**src/rtl/pixel_plot_buffer.sv**
```systemverilog
// Decoupling buffer between a pixel drawing engine and a framebuffer write port.
// Computes linear addresses, drops off-screen plots, and queues writes in a small FIFO.
module pixel_plot_buffer #(
   parameter int DEPTH = 4
) (
   input  logic        clk,
   input  logic        reset,
   input  logic [7:0]  plot_x,
   input  logic [6:0]  plot_y,
   input  logic [2:0]  plot_colour,
   input  logic        plot_valid,
   output logic        plot_ready,
   output logic [14:0] fb_addr,
   output logic [2:0]  fb_data,
   output logic        fb_we,
   input  logic        fb_ack,
   output logic [7:0]  drop_count,
   output logic        busy
);

   localparam int PTR_W = $clog2(DEPTH);
   localparam int CNT_W = PTR_W + 1;
   localparam int SCREEN_W = 160;

   typedef struct packed {
      logic [14:0] addr;
      logic [2:0]  colour;
   } entry_t;

   typedef enum logic {
      ST_IDLE,
      ST_WRITE
   } state_t;

   entry_t            mem_q [DEPTH];
   logic [PTR_W-1:0]  wr_ptr_q, rd_ptr_q;
   logic [CNT_W-1:0]  count_q, count_d;
   logic [7:0]        drop_q, drop_d;
   state_t            state_q;
   logic              fb_we_q;
   logic [14:0]       fb_addr_q;
   logic [2:0]        fb_data_q;

   logic              fifo_empty;
   logic              in_range;
   logic              accept;
   logic              enq;
   logic              deq;
   logic [14:0]       pixel_addr;
   entry_t            head;

   assign fifo_empty = (count_q == '0);
   assign plot_ready = (count_q < CNT_W'(DEPTH));
   assign in_range   = (plot_x <= 8'd159) && (plot_y <= 7'd119);
   assign accept     = plot_valid && plot_ready;
   assign enq        = accept && in_range;
   // A write slot frees up either when idle or when the framebuffer takes the current word.
   assign deq        = !fifo_empty && ((state_q == ST_IDLE) || fb_ack);
   assign pixel_addr = 15'(plot_y) * 15'(SCREEN_W) + 15'(plot_x);
   assign head       = mem_q[rd_ptr_q];

   always_comb begin
      // NOTE: every combinational output gets a default first so no path can infer a latch.
      count_d = count_q;
      drop_d  = drop_q;
      case ({enq, deq})
         2'b10:   count_d = count_q + 1'b1;
         2'b01:   count_d = count_q - 1'b1;
         default: count_d = count_q;
      endcase
      if (accept && !in_range && (drop_q != 8'hFF)) begin
         drop_d = drop_q + 8'd1;
      end
   end

   // NOTE: storage has no reset; the occupancy count alone defines which words are meaningful.
   always_ff @(posedge clk) begin
      if (enq) begin
         mem_q[wr_ptr_q] <= '{addr: pixel_addr, colour: plot_colour};
      end
   end

   // NOTE: all state below uses non-blocking assignments so every register samples pre-edge values.
   always_ff @(posedge clk or negedge reset) begin
      if (!reset) begin
         wr_ptr_q  <= '0;
         rd_ptr_q  <= '0;
         count_q   <= '0;
         drop_q    <= '0;
         state_q   <= ST_IDLE;
         fb_we_q   <= 1'b0;
         fb_addr_q <= '0;
         fb_data_q <= '0;
      end else begin
         count_q <= count_d;
         drop_q  <= drop_d;
         if (enq) begin
            wr_ptr_q <= wr_ptr_q + 1'b1;
         end
         if (deq) begin
            rd_ptr_q <= rd_ptr_q + 1'b1;
         end
         case (state_q)
            ST_IDLE: begin
               if (deq) begin
                  fb_addr_q <= head.addr;
                  fb_data_q <= head.colour;
                  fb_we_q   <= 1'b1;
                  state_q   <= ST_WRITE;
               end
            end
            ST_WRITE: begin
               if (fb_ack) begin
                  if (deq) begin
                     fb_addr_q <= head.addr;
                     fb_data_q <= head.colour;
                  end else begin
                     fb_we_q <= 1'b0;
                     state_q <= ST_IDLE;
                  end
               end
            end
            default: begin
               fb_we_q <= 1'b0;
               state_q <= ST_IDLE;
            end
         endcase
      end
   end

   assign fb_we      = fb_we_q;
   assign fb_addr    = fb_addr_q;
   assign fb_data    = fb_data_q;
   assign drop_count = drop_q;
   assign busy       = !fifo_empty || (state_q == ST_WRITE);

endmodule
```
**config.mk**
```make
export PLATFORM = asap7
export DESIGN_NAME = pixel_plot_buffer
export DESIGN_NICKNAME = d
export VERILOG_FILES = /design/src/rtl/pixel_plot_buffer.sv
export SDC_FILE = /design/constraint.sdc
export NUM_CORES = 1
export LEC_CHECK = 0
export BUFFER_PORTS_ARGS = -buffer_cell BUFx3_ASAP7_75t_R
export CORE_MARGIN = 1
export CORE_UTILIZATION = 65
export CORNER = BC
export CTS_CLUSTER_SIZE = 10
export DETAILED_ROUTE_END_ITERATION = 8
export GPL_ROUTABILITY_DRIVEN = 0
export PLACE_DENSITY_LB_ADDON = 0.15
export SETUP_SLACK_MARGIN = 40.0
export SYNTH_ARGS = -nofsm -noshare
export SYNTH_HDL_FRONTEND = slang
export SYNTH_SLANG_ARGS = --single-unit
```
**constraint.sdc**
```tcl
# times in ps, capacitances in fF
create_clock -name clk -period 480 [get_ports clk]
set_clock_uncertainty 10 [all_clocks]
set_input_delay 48 -clock clk [delete_from_list [all_inputs] [get_ports clk]]
set_output_delay 48 -clock clk [all_outputs]
set_load 0.5 [all_outputs]
```
==> out/results.ini, run 1 <==
[grt]
grt_max_degree=36
overflow=0
grt_pass1_vias=4751
grt_usage=0.1002
grt_pass1_wl_um=2184

[drt]
drt_pass1_iterations=4
routedWlPerCell_um=1.788
via_per_inst=6.866
vias=5108
ant_nets=0
dr.first_iter.drc_count=143
drc=0
routed_wl_um=1330

[setup_path]
crit_family=adder cells
crit_path_top_delay_cell=OR4x2
arrival_ps=342
slowest_delay_ps=40
cp-start-kind=primary input
rr_worst_depth=6
r2r-start=count_q[2]
crit_fanout=15
crit_buf_inv=4
r2r_end=mem_q[0][5]
r2r_slack_ps=201
path_class=in2reg
cp_data_required_time_ps=511
crit_chain=BUFx3, XOR2x2, AND2x2, INVx1, FAx1, MAJx2, AND2x2, OA21x2, NOR3x1, OR4x2, INVx2, FAx1, INVx1, OA21x2
worstSetupEndpointType=flop

[die]
start_util=0.6662
io_pins=51
core_um2=119.0
num_rows=40
die_h_um=13.04
die_x_um=13.04
die-area_um2=170.1

[timing]
worst_slack_ps=168.8
fin_crit_ps=311.2
final_hold_viol_count=0
finalCritPeriodShare=0.6484
setup_viol=0
fmax_mhz=3213
tightest_slew_ps=174.2
rsz0062_at_grt=no
relSlewSlack=0.4556
slew_violations=0
tns_ps=0

[clock_tree]
cts_hold_buf=7
cts_max_level=3
cts_buffer_depth=2
cts_root_buf=BUFx4
clk_latency_ps=51
cts_buffers=9
cts_setup_buffers=0
tritoncts=built
cts_resized=0
cts_sinks=107
clkTransAtPathRegs_ps=23

[synth]
post_synth.cell_area_avg_um2=0.1355
postSynthCellCount=585
synth_commonest_cells=INVx1 (76), DFFHQNx1 (72), NAND2x1 (64)
yosysMostFrequentCell=INVx1
syn-cell-area_um2=79.26
synth.largest_area_cell=DFFHQNx1
synth-seq-cells=107
seq_area_frac_synth=0.4323
synth_area_leaders=DFFHQNx1 (26%), DFFASRHQNx1 (17%), NAND2x1 (7.1%), OA211x2 (5.7%), OA21x2 (5.7%)
synth_top_area_frac=0.2649
ys_async_sr_fraction=0.3271
yosys_warnings=1
synth_ff_type=DFFHQNx1
ys_types=37

[place]
io_buffers=50
place_area_um2=84.84
post-dp-hpwl_um=918.7
place_ws_ps=111.1

[finish]
n_fill_cell=621
drive_above_1_share=0.3735
n_antenna_cell=0
nets=685
multi_input_comb_area_um2=38.72
fin_area_um2=87.31
syn2layout_area_growth_pct=10.15
seq_area_um2=34.26

[job]
drv_cap=0

[pwr]
cellLeakagePower_nw=51.04
power_mw=1.769
vdd_drop_max_v=0.01096
p_per_area_nw_per_um2=20270

[status]
run_status=finished clean

[hold_path]
worstHoldPathType=in2async

sequential cells by signal, indices dropped and copies added (netlist names):
register    flops
count_q         3
drop_count      8
fb_addr        15
fb_data         3
fb_we           1
mem_q          72
rd_ptr_q        2
state_q         1
wr_ptr_q        2
layout by cell type (no fill, tap or decap), drive strengths merged, types with 6 or more instances in the layout:
cell       instances
AND2              37
AND3               7
AO21              46
BUF               72
DFFASRHQN         35
DFFHQN            72
INV               84
NAND2             64
NOR2              27
OA21              44
OA211             39
OA31               6
OR3               32
TIEHI             35
XNOR2             23
area by class of cell:
class | instances | share of cell area
clock buffer | 10 | 0.01319
tap | 80 | 0.02672
inverter | 78 | 0.03941
clock inverter | 6 | 0.006680
multi-input combinational | 366 | 0.4436
sequential | 107 | 0.3925
timing repair buffer | 62 | 0.06045
tie | 35 | 0.01754
logic make-up after synthesis:
| group | count (synthesis) | share of synthesized area |
|---|---|---|
| AND/OR/NAND/NOR | 183 | 0.2073 |
| AO/OA/AOI/OAI | 150 | 0.2127 |
| buffers and inverters | 111 | 0.07855 |
| flip-flops | 107 | 0.4323 |
| XOR/XNOR | 27 | 0.05500 |
| adder cells (fa/ha/maj) | 6 | 0.01361 |
| other | 1 | 0.0005519 |
through the flow:
| step | util | std cells | hold WS (ps) |
|---|---|---|---|
| after floorplan | - | 619 | 21.10 |
| after global placement | 0.7131 | 718 | 29.22 |
| after detailed placement | 0.7131 | 718 | 29.87 |
| after CTS | 0.7320 | 741 | 0.1085 |
| after global routing | 0.7338 | 744 | 1.758 |
| final | 0.7338 | 744 | 2.291 |
report_power, final:
group          total [mW]  internal [mW]  switching [mW]  leakage [nW]
clock network       0.190         0.0693           0.121          1.37
registers           0.761          0.627           0.134          15.1
logic               0.818          0.487           0.331          34.5
metal layers:
| metal | wire [um] | global-route usage |
|---|---|---|
| M4 | 136 | 0.03048 |
| M2 | 511 | 0.2336 |
| M3 | 654 | 0.2031 |
| M6 | 0 | 0 |
| M7 | 0 | 0 |
| M5 | 27 | 0.02385 |
worst register-to-register path: stages, from the launching register on:
cell	delay, ps
DFFASRHQNx1	58
NAND2x1	10
OR3x1	43
INVx1	25
AND3x1	88
NOR2x1	26
AO21x1	20
worst max-delay path by stage:
| stage | start | end | slack (ps) | cells after the start |
|---|---|---|---|---|
| after CTS | plot_y[3] | mem_q[1][16] | 168 | 14 |
| after detailed placement | plot_y[3] | mem_q[1][16] | 111 | 14 |
| final | plot_y[3] | mem_q[1][16] | 169 | 14 |
| after floorplan | plot_y[2] | mem_q[3][16] | 147 | 14 |
| after global routing | plot_y[3] | mem_q[1][16] | 158 | 14 |
| after global placement | plot_y[3] | mem_q[3][16] | 118 | 14 |
Power figures use the tool's default switching activity.
==> run 2: changes to the inputs <==
CORE_UTILIZATION = 54   (was 65)
clock period = 250 ps   (was 480 ps; I/O delays follow)
==> run 2 against run 1 <==
Effect of this change:
- hold slack worse by 0.18 ps
- critical path depth unchanged
- final cell count up 8.7%
- critical endpoint is now mem_q[3][16]
- largest power group unchanged
- highest routed layer unchanged
==> out/results.ini, run 2 (synthesized netlist as in run 1, its figures left out) <==
[timing]
setup_viol=0  ; unchanged
fin_crit_ps=242.5
holdWs_ps=2.115  ; -0.1765 ps
relSlewSlack=0.6315  ; +0.1759
rsz0062_at_grt=yes
final_hold_viol_count=0  ; unchanged
fmax_mhz=4123
slew_violations=0  ; unchanged
worst_slack_ps=7.479  ; -161.3 ps
finalCritPeriodShare=0.9701
tightest_slew_ps=117.9  ; -56.28 ps

[clock_tree]
cts_root_buf=BUFx4
cts_buffer_depth=2  ; unchanged
cts_sinks=107  ; unchanged
cts_buffers=9  ; unchanged
tritoncts=built
clkTransAtPathRegs_ps=22  ; about the same
cts_max_level=3  ; unchanged
clk_latency_ps=49  ; -2 ps

[setup_path]
path_class=in2reg
slowest_delay_ps=32  ; -8 ps
crit_path_top_delay_cell=OR4x2
r2r_slack_ps=44  ; -158 ps
arrival_ps=273  ; -69 ps
crit_family=adder cells
crit_buf_inv=4  ; unchanged
crit_chain=BUFx6f, XOR2x2, AND2x4, INVx3, FAx1, MAJx2, AND2x2, OA21x2, NOR3x1, OR4x2, INVx2, FAx1, INVx1, OA21x2
cp-start-kind=primary input
crit_fanout=4  ; -11
worstSetupEndpointType=flop
cp_data_required_time_ps=281  ; -230 ps

[die]
die_h_um=14.11  ; +8.2%
num_rows=44  ; +10%
die_x_um=14.11  ; +8.2%
core_um2=143.1  ; +20%
start_util=0.5540  ; -0.1122
io_pins=51  ; unchanged
die-area_um2=199.2  ; +17%

[place]
io_buffers=50  ; unchanged
post-dp-hpwl_um=1012  ; +10%
place_ws_ps=-52.20  ; -163.3 ps

[drt]
wl_m3_um=703  ; +7.5%
drt_pass1_iterations=4  ; unchanged
dr.first_iter.drc_count=68  ; -52%
drt-m2-wl_um=557  ; +9.0%
vias=5353  ; +4.8%
routed_wl_um=1426  ; +7.2%
drc=0  ; unchanged
via_per_inst=6.617  ; -3.6%
wl_m4_um=127  ; -6.6%
routedWlPerCell_um=1.763  ; -1.4%
ant_nets=0  ; unchanged

[finish]
drive_above_1_share=0.4286  ; +0.05508
regMostFlops=mem_q
largest_reg_flops=72  ; unchanged
syn2layout_area_growth_pct=18.19
n_fill_cell=777  ; +25%
final_cell_mix=BUFx3 (91), INVx1 (74), DFFHQNx1 (72), NAND2x1 (64), AO21x1 (46)
final_common_cell=BUFx3
nets=742  ; +8.3%
n_antenna_cell=0  ; unchanged

[grt]
grt_pass1_vias=4999  ; +5.2%
grt_max_degree=36  ; unchanged
grt_usage=0.09070  ; -0.009530
overflow=0  ; unchanged
grt_pass1_wl_um=2333  ; +6.8%

[job]
drv_cap=0  ; unchanged

[pwr]
internal_power_mw=2.441  ; +110%
p_switching_mw=1.131  ; +93%
clockPowerShare=0.126  ; +0.019
p_seq_frac=0.394  ; -0.036
p_per_area_nw_per_um2=38130  ; +88%
p_sw_frac=0.3166  ; -0.01462
cellLeakagePower_nw=57.23  ; +12%
vdd_drop_max_v=0.008150  ; -26%
power_mw=3.572  ; +100%
comb_power_share=0.480  ; +0.018

[hold_path]
worstHoldPathType=in2async

[status]
run_status=finished clean

==> run 2: cell count changes in the layout (fill, tap and decap cells not counted), moves of 2 or more <==
| cell | change |
|---|---|
| BUFx3 | +39 |
| BUFx2 | +12 |
| BUFx6f | +7 |
| INVx5 | -5 |
| AND2x2 | -2 |
| AND2x4 | +2 |
| BUFx24 | +2 |
| INVx1 | -2 |
| INVx2 | +2 |
==> run 2: cell type report <==
type                    count  area, um^2  share of cell area
clock inverters             2      0.1312            0.001401
flip-flops and latches    107       34.26              0.3658
repair buffers            119       10.51              0.1122
tie cells                  35       1.531             0.01634
well taps                  88       2.566             0.02739
inverters                  78       3.485             0.03720
multi-input cells         366       38.97              0.4160
clock buffers              14       2.216             0.02366
==> run 2: stage by stage <==
step	instance area [um^2]	util	cells	setup TNS [ps]
6_report	93.68	0.6548	809	0
5_1_grt	93.68	0.6548	809	0
4_1_cts	93.31	0.6523	805	0
3_5_place_dp	88.75	0.6204	762	-491.4
3_3_place_gp	88.75	0.6204	762	-428.3
2_1_floorplan	81.27	-	619	-351.1
==> run 2: metal layers <==
layer,global-route usage,up-vias,part of all wire
M1,-,2128,-
M2,0.2128,2910,0.39
M3,0.1854,277,0.49
M4,0.01902,38,0.089
M5,0.02386,0,0.026
M6,0,0,0
M7,0,-,0
==> run 2: worst reg2reg max path, stage by stage (launching register included) <==
cell	delay [ps]
DFFASRHQNx1	51
BUFx3	19
OA211x2	24
NAND3x1	14
OR4x2	34
OR3x2	30
OAI21x1	11
==> run 2: repair_timing <==
action,CTS,global route
pin swaps,4,4
gates resized for setup,7,1
setup endpoints to repair,65,22
setup buffers,6,4
hold buffers,21,0
endpoints found under the hold margin,69,0
==> run 2: path summary, 6_finish.rpt <==
| path | cells after the start | endpoint | from |
|---|---|---|---|
| max | 14 | mem_q[3][16] | plot_y[1] |
| min | 3 | drop_count[1] | reset |
| max reg2reg | 6 | drop_count[7] | count_q[2] |
| min reg2reg | 1 | drop_count[7] | drop_count[7] |
| max in group asynchronous | 3 | rd_ptr_q[0] | reset |
| min in group clk | 4 | mem_q[0][2] | plot_colour[2] |
==> run 2: power by group through the flow <==
stage | clock [mW] | combinational [mW] | sequential [mW]
3_3_place_gp | 0 | 1.64 | 1.44
5_1_grt | 0.468 | 1.80 | 1.42
6_report | 0.450 | 1.72 | 1.41
2_1_floorplan | 0 | 1.40 | 1.42
4_1_cts | 0.452 | 1.71 | 1.41
3_5_place_dp | 0 | 1.66 | 1.45
==> run 3: changes to the inputs <==
ABC_AREA = 1   (was not set)
CELL_PAD_IN_SITES_DETAIL_PLACEMENT = 1   (was not set)
CELL_PAD_IN_SITES_GLOBAL_PLACEMENT = 1   (was not set)
CORE_UTILIZATION = 44   (was 54)
==> run 3 against run 2 <==
Effect of this change:
- non-clock buffer count increased by 18
- combinational power up 4%
- sequential share of layout area shrank 0.49 points
- synthesized cell count down 0.17%
- hold slack hardly changed
- register-to-register slack about the same
- largest cell class unchanged
- critical path depth fell by 2
- count of clock-buffer cells in the layout is the same
- critical path type unchanged
- total power rose by 0.58%
- first-iteration DRC count rose by 43%
- cell area up 1.4%
==> out/results.ini, run 3 <==
[drt]
routed_wl_um=1562  ; +9.5%
drt-m2-wl_um=630  ; +13%
via_per_inst=6.241  ; -5.7%
drt_pass1_iterations=3  ; -1
wl_m4_um=94  ; -26%
dr.first_iter.drc_count=97  ; +43%
vias=5249  ; -1.9%
routedWlPerCell_um=1.857  ; +5.4%
drc=0  ; unchanged
ant_nets=0  ; unchanged
wl_m3_um=793  ; +13%
dr.max_layer_used=M5

[setup_path]
path_class=in2reg
crit_chain=BUFx12f, XOR2x2, NAND2x1, FAx1, BUFx3, NAND3x2, NOR2x2, AND3x4, FAx1, INVx1, AND3x1, AO21x1
arrival_ps=240  ; -33 ps
startpoint=plot_y[3]
slowest_delay_ps=40  ; +8 ps
r2r_slack_ps=42  ; about the same
r2r-start=count_q[0]
cp-endpoint=mem_q[3][16]
r2r_end=rd_ptr_q[1]
crit_top_cell=FAx1
rr_worst_depth=6  ; unchanged
crit_path_top_delay_cell=FAx1
cp-start-kind=primary input
path_depth=12  ; -2
crit_fanout=4  ; unchanged
cp_data_required_time_ps=281  ; about the same
crit_family=adder cells
worstSetupEndpointType=flop
crit_buf_inv=3  ; -1

[synth]
ys_types=36  ; -2.7%
syn-cell-area_um2=78.27  ; -1.3%
synth_top_area_frac=0.2683  ; +0.003356
synth-seq-cells=107  ; unchanged
synth.largest_area_cell=DFFHQNx1
ys_async_sr_fraction=0.3271  ; unchanged
yosysMostFrequentCell=AO21x1
post_synth.cell_area_avg_um2=0.1340  ; -1.1%
synth_area_leaders=DFFHQNx1 (27%), DFFASRHQNx1 (17%), AO21x1 (13%), NOR2x1 (9.8%), INVx1 (4.2%)
postSynthCellCount=584  ; -0.17%
synth_commonest_cells=AO21x1 (115), NOR2x1 (88), INVx1 (75)
synth_ff_type=DFFHQNx1
yosys_warnings=1  ; unchanged
seq_area_frac_synth=0.4378  ; +0.005476

[place]
place_area_um2=87.51  ; -1.4%
dp.cells=773  ; +1.4%
post-dp-hpwl_um=1091  ; +7.7%
io_buffers=50  ; unchanged
place_ws_ps=-39.58  ; +12.62 ps

[grt]
grt_max_degree=36  ; unchanged
grt_pass1_vias=5199  ; +4.0%
grt_usage=0.08325  ; -0.007451
grt_pass1_wl_um=2475  ; +6.1%
overflow=0  ; unchanged

[pwr]
vdd_drop_max_v=0.006535  ; -20%
cellLeakagePower_nw=54.48  ; -4.8%
comb_power_share=0.499  ; +0.019
clockPowerShare=0.111  ; -0.015
p_per_area_nw_per_um2=37840  ; -0.76%
p_seq_frac=0.390  ; -0.004
internal_power_mw=2.354  ; -3.5%
p_switching_mw=1.238  ; +9.5%
p_sw_frac=0.3447  ; +0.02807

[finish]
syn2layout_area_growth_pct=21.31
final_cell_count_no_fill=841  ; +4.0%
largest_reg_flops=72  ; unchanged
n_antenna_cell=0  ; unchanged
final_cell_mix=AO21x1 (115), BUFx3 (104), NOR2x1 (87), INVx1 (74), DFFHQNx1 (72)
fin_area_um2=94.95  ; +1.4%
fin_util=0.5402  ; -0.1146
regMostFlops=mem_q
nets=764  ; +3.0%
final_common_cell=AO21x1
drive_above_1_share=0.3257  ; -0.1029

[clock_tree]
cts_sinks=107  ; unchanged
cts_buffers=9  ; unchanged
cts_max_level=3  ; unchanged
cts_root_buf=BUFx4
clkTransAtPathRegs_ps=22  ; about the same
tritoncts=built
cts_buffer_depth=2  ; unchanged
clk_latency_ps=50  ; about the same

[timing]
worst_slack_ps=40.64  ; +33.16 ps
setup_viol=0  ; unchanged
relSlewSlack=0.5566  ; -0.07491
finalCritPeriodShare=0.8374  ; -0.1326
rsz0062_at_grt=yes
fmax_mhz=4776  ; +16%
fin_crit_ps=209.4  ; -33.16 ps
tns_ps=0  ; unchanged
tightest_slew_ps=141.9  ; +23.97 ps
slew_violations=0  ; unchanged
final_hold_viol_count=0  ; unchanged

[die]
start_util=0.4453  ; -0.1087
die_h_um=15.34  ; +8.7%
num_rows=49  ; +11%
die_x_um=15.34  ; +8.7%
core_um2=175.7  ; +23%
io_pins=51  ; unchanged
die-area_um2=235.2  ; +18%

[job]
drv_cap=0  ; unchanged

[status]
run_status=finished clean

[hold_path]
worstHoldPathType=in2async

[run 3: cell count changes after synthesis, moves of 6 or more]
cell,change
XOR2x2,+14
NAND2x1,-45
OA31x2,-6
NOR2x1,+61
AO221x1,+10
OR3x1,-30
OA211x2,-35
OA21x2,-25
AND3x1,+10
AND2x2,-15
AOI21x1,+15
AO21x1,+69
BUFx3,-6
XNOR2x2,-14
[run 3: final cells by class]
class / instances / area (um^2)
clock buffer: 14 / 1.750
clock inverter: 2 / 0.3937
fill: 1231 / 80.80
inverter: 80 / 3.674
multi-input combinational: 368 / 37.73
sequential: 107 / 34.26
tap: 98 / 2.858
tie: 35 / 1.531
timing repair buffer: 137 / 12.74
[run 3: logic make-up (layout without fill, tap and decap cells)]
kind of cell    count (synthesis)  count (layout)  synth area share
simple gates                  158             158            0.1874
xor+xnor                       28              28           0.05794
fa+ha+maj                       5               5           0.01211
compound gates                177             177            0.2213
flops                         107             107            0.4378
other cells                     1              35         0.0005589
buf+inv                       108             233           0.08290
[run 3: how the worst min path moves through the flow]
stage,startpoint,end,slack (ps),cells after the start
after floorplan,reset,count_q[0],-2,0
after global placement,fb_ack,state_q,23,2
after detailed placement,fb_ack,state_q,24,2
after CTS,plot_colour[0],mem_q[1][0],2,4
after global routing,plot_x[1],mem_q[0][4],1,4
final,reset,fb_addr[5],2,3
[run 3: layer usage]
layer  track usage  up-vias
M3          0.1744      178
M5         0.02516        0
M1               -     2132
M6               0        0
M7               0        -
M4         0.01789       33
M2          0.1872     2906
[run 3: what timing repair did]
item	CTS	global route
gates resized for setup	2	14
endpoints found under the setup margin	28	30
hold buffers	22	0
pin swaps	5	16
hold endpoints to repair	70	0
setup buffers	14	16
[run 3: stage by stage]
stage | hold WS, ps | power, mW
after CTS | 1.809 | 3.563
after floorplan | -1.904 | 2.807
final | 2.127 | 3.593
after detailed placement | 23.59 | 3.119
after global routing | 1.415 | 3.720
after global placement | 23.00 | 3.092
[run 3: worst register-to-register path, stage by stage (launching register included)]
cell and delay, ps:
DFFASRHQNx1 47, AND2x2 23, NAND2x1 14, OA21x2 26, BUFx3 18, AND2x2 26
XOR2x2 32
[run 3: power by group through the flow]
stage	combinational, mW	clock, mW	sequential (mW)
detailed placement	1.68	0	1.44
global route	1.88	0.418	1.42
global placement	1.66	0	1.43
CTS	1.75	0.402	1.41
floorplan	1.38	0	1.42
finish	1.79	0.398	1.40
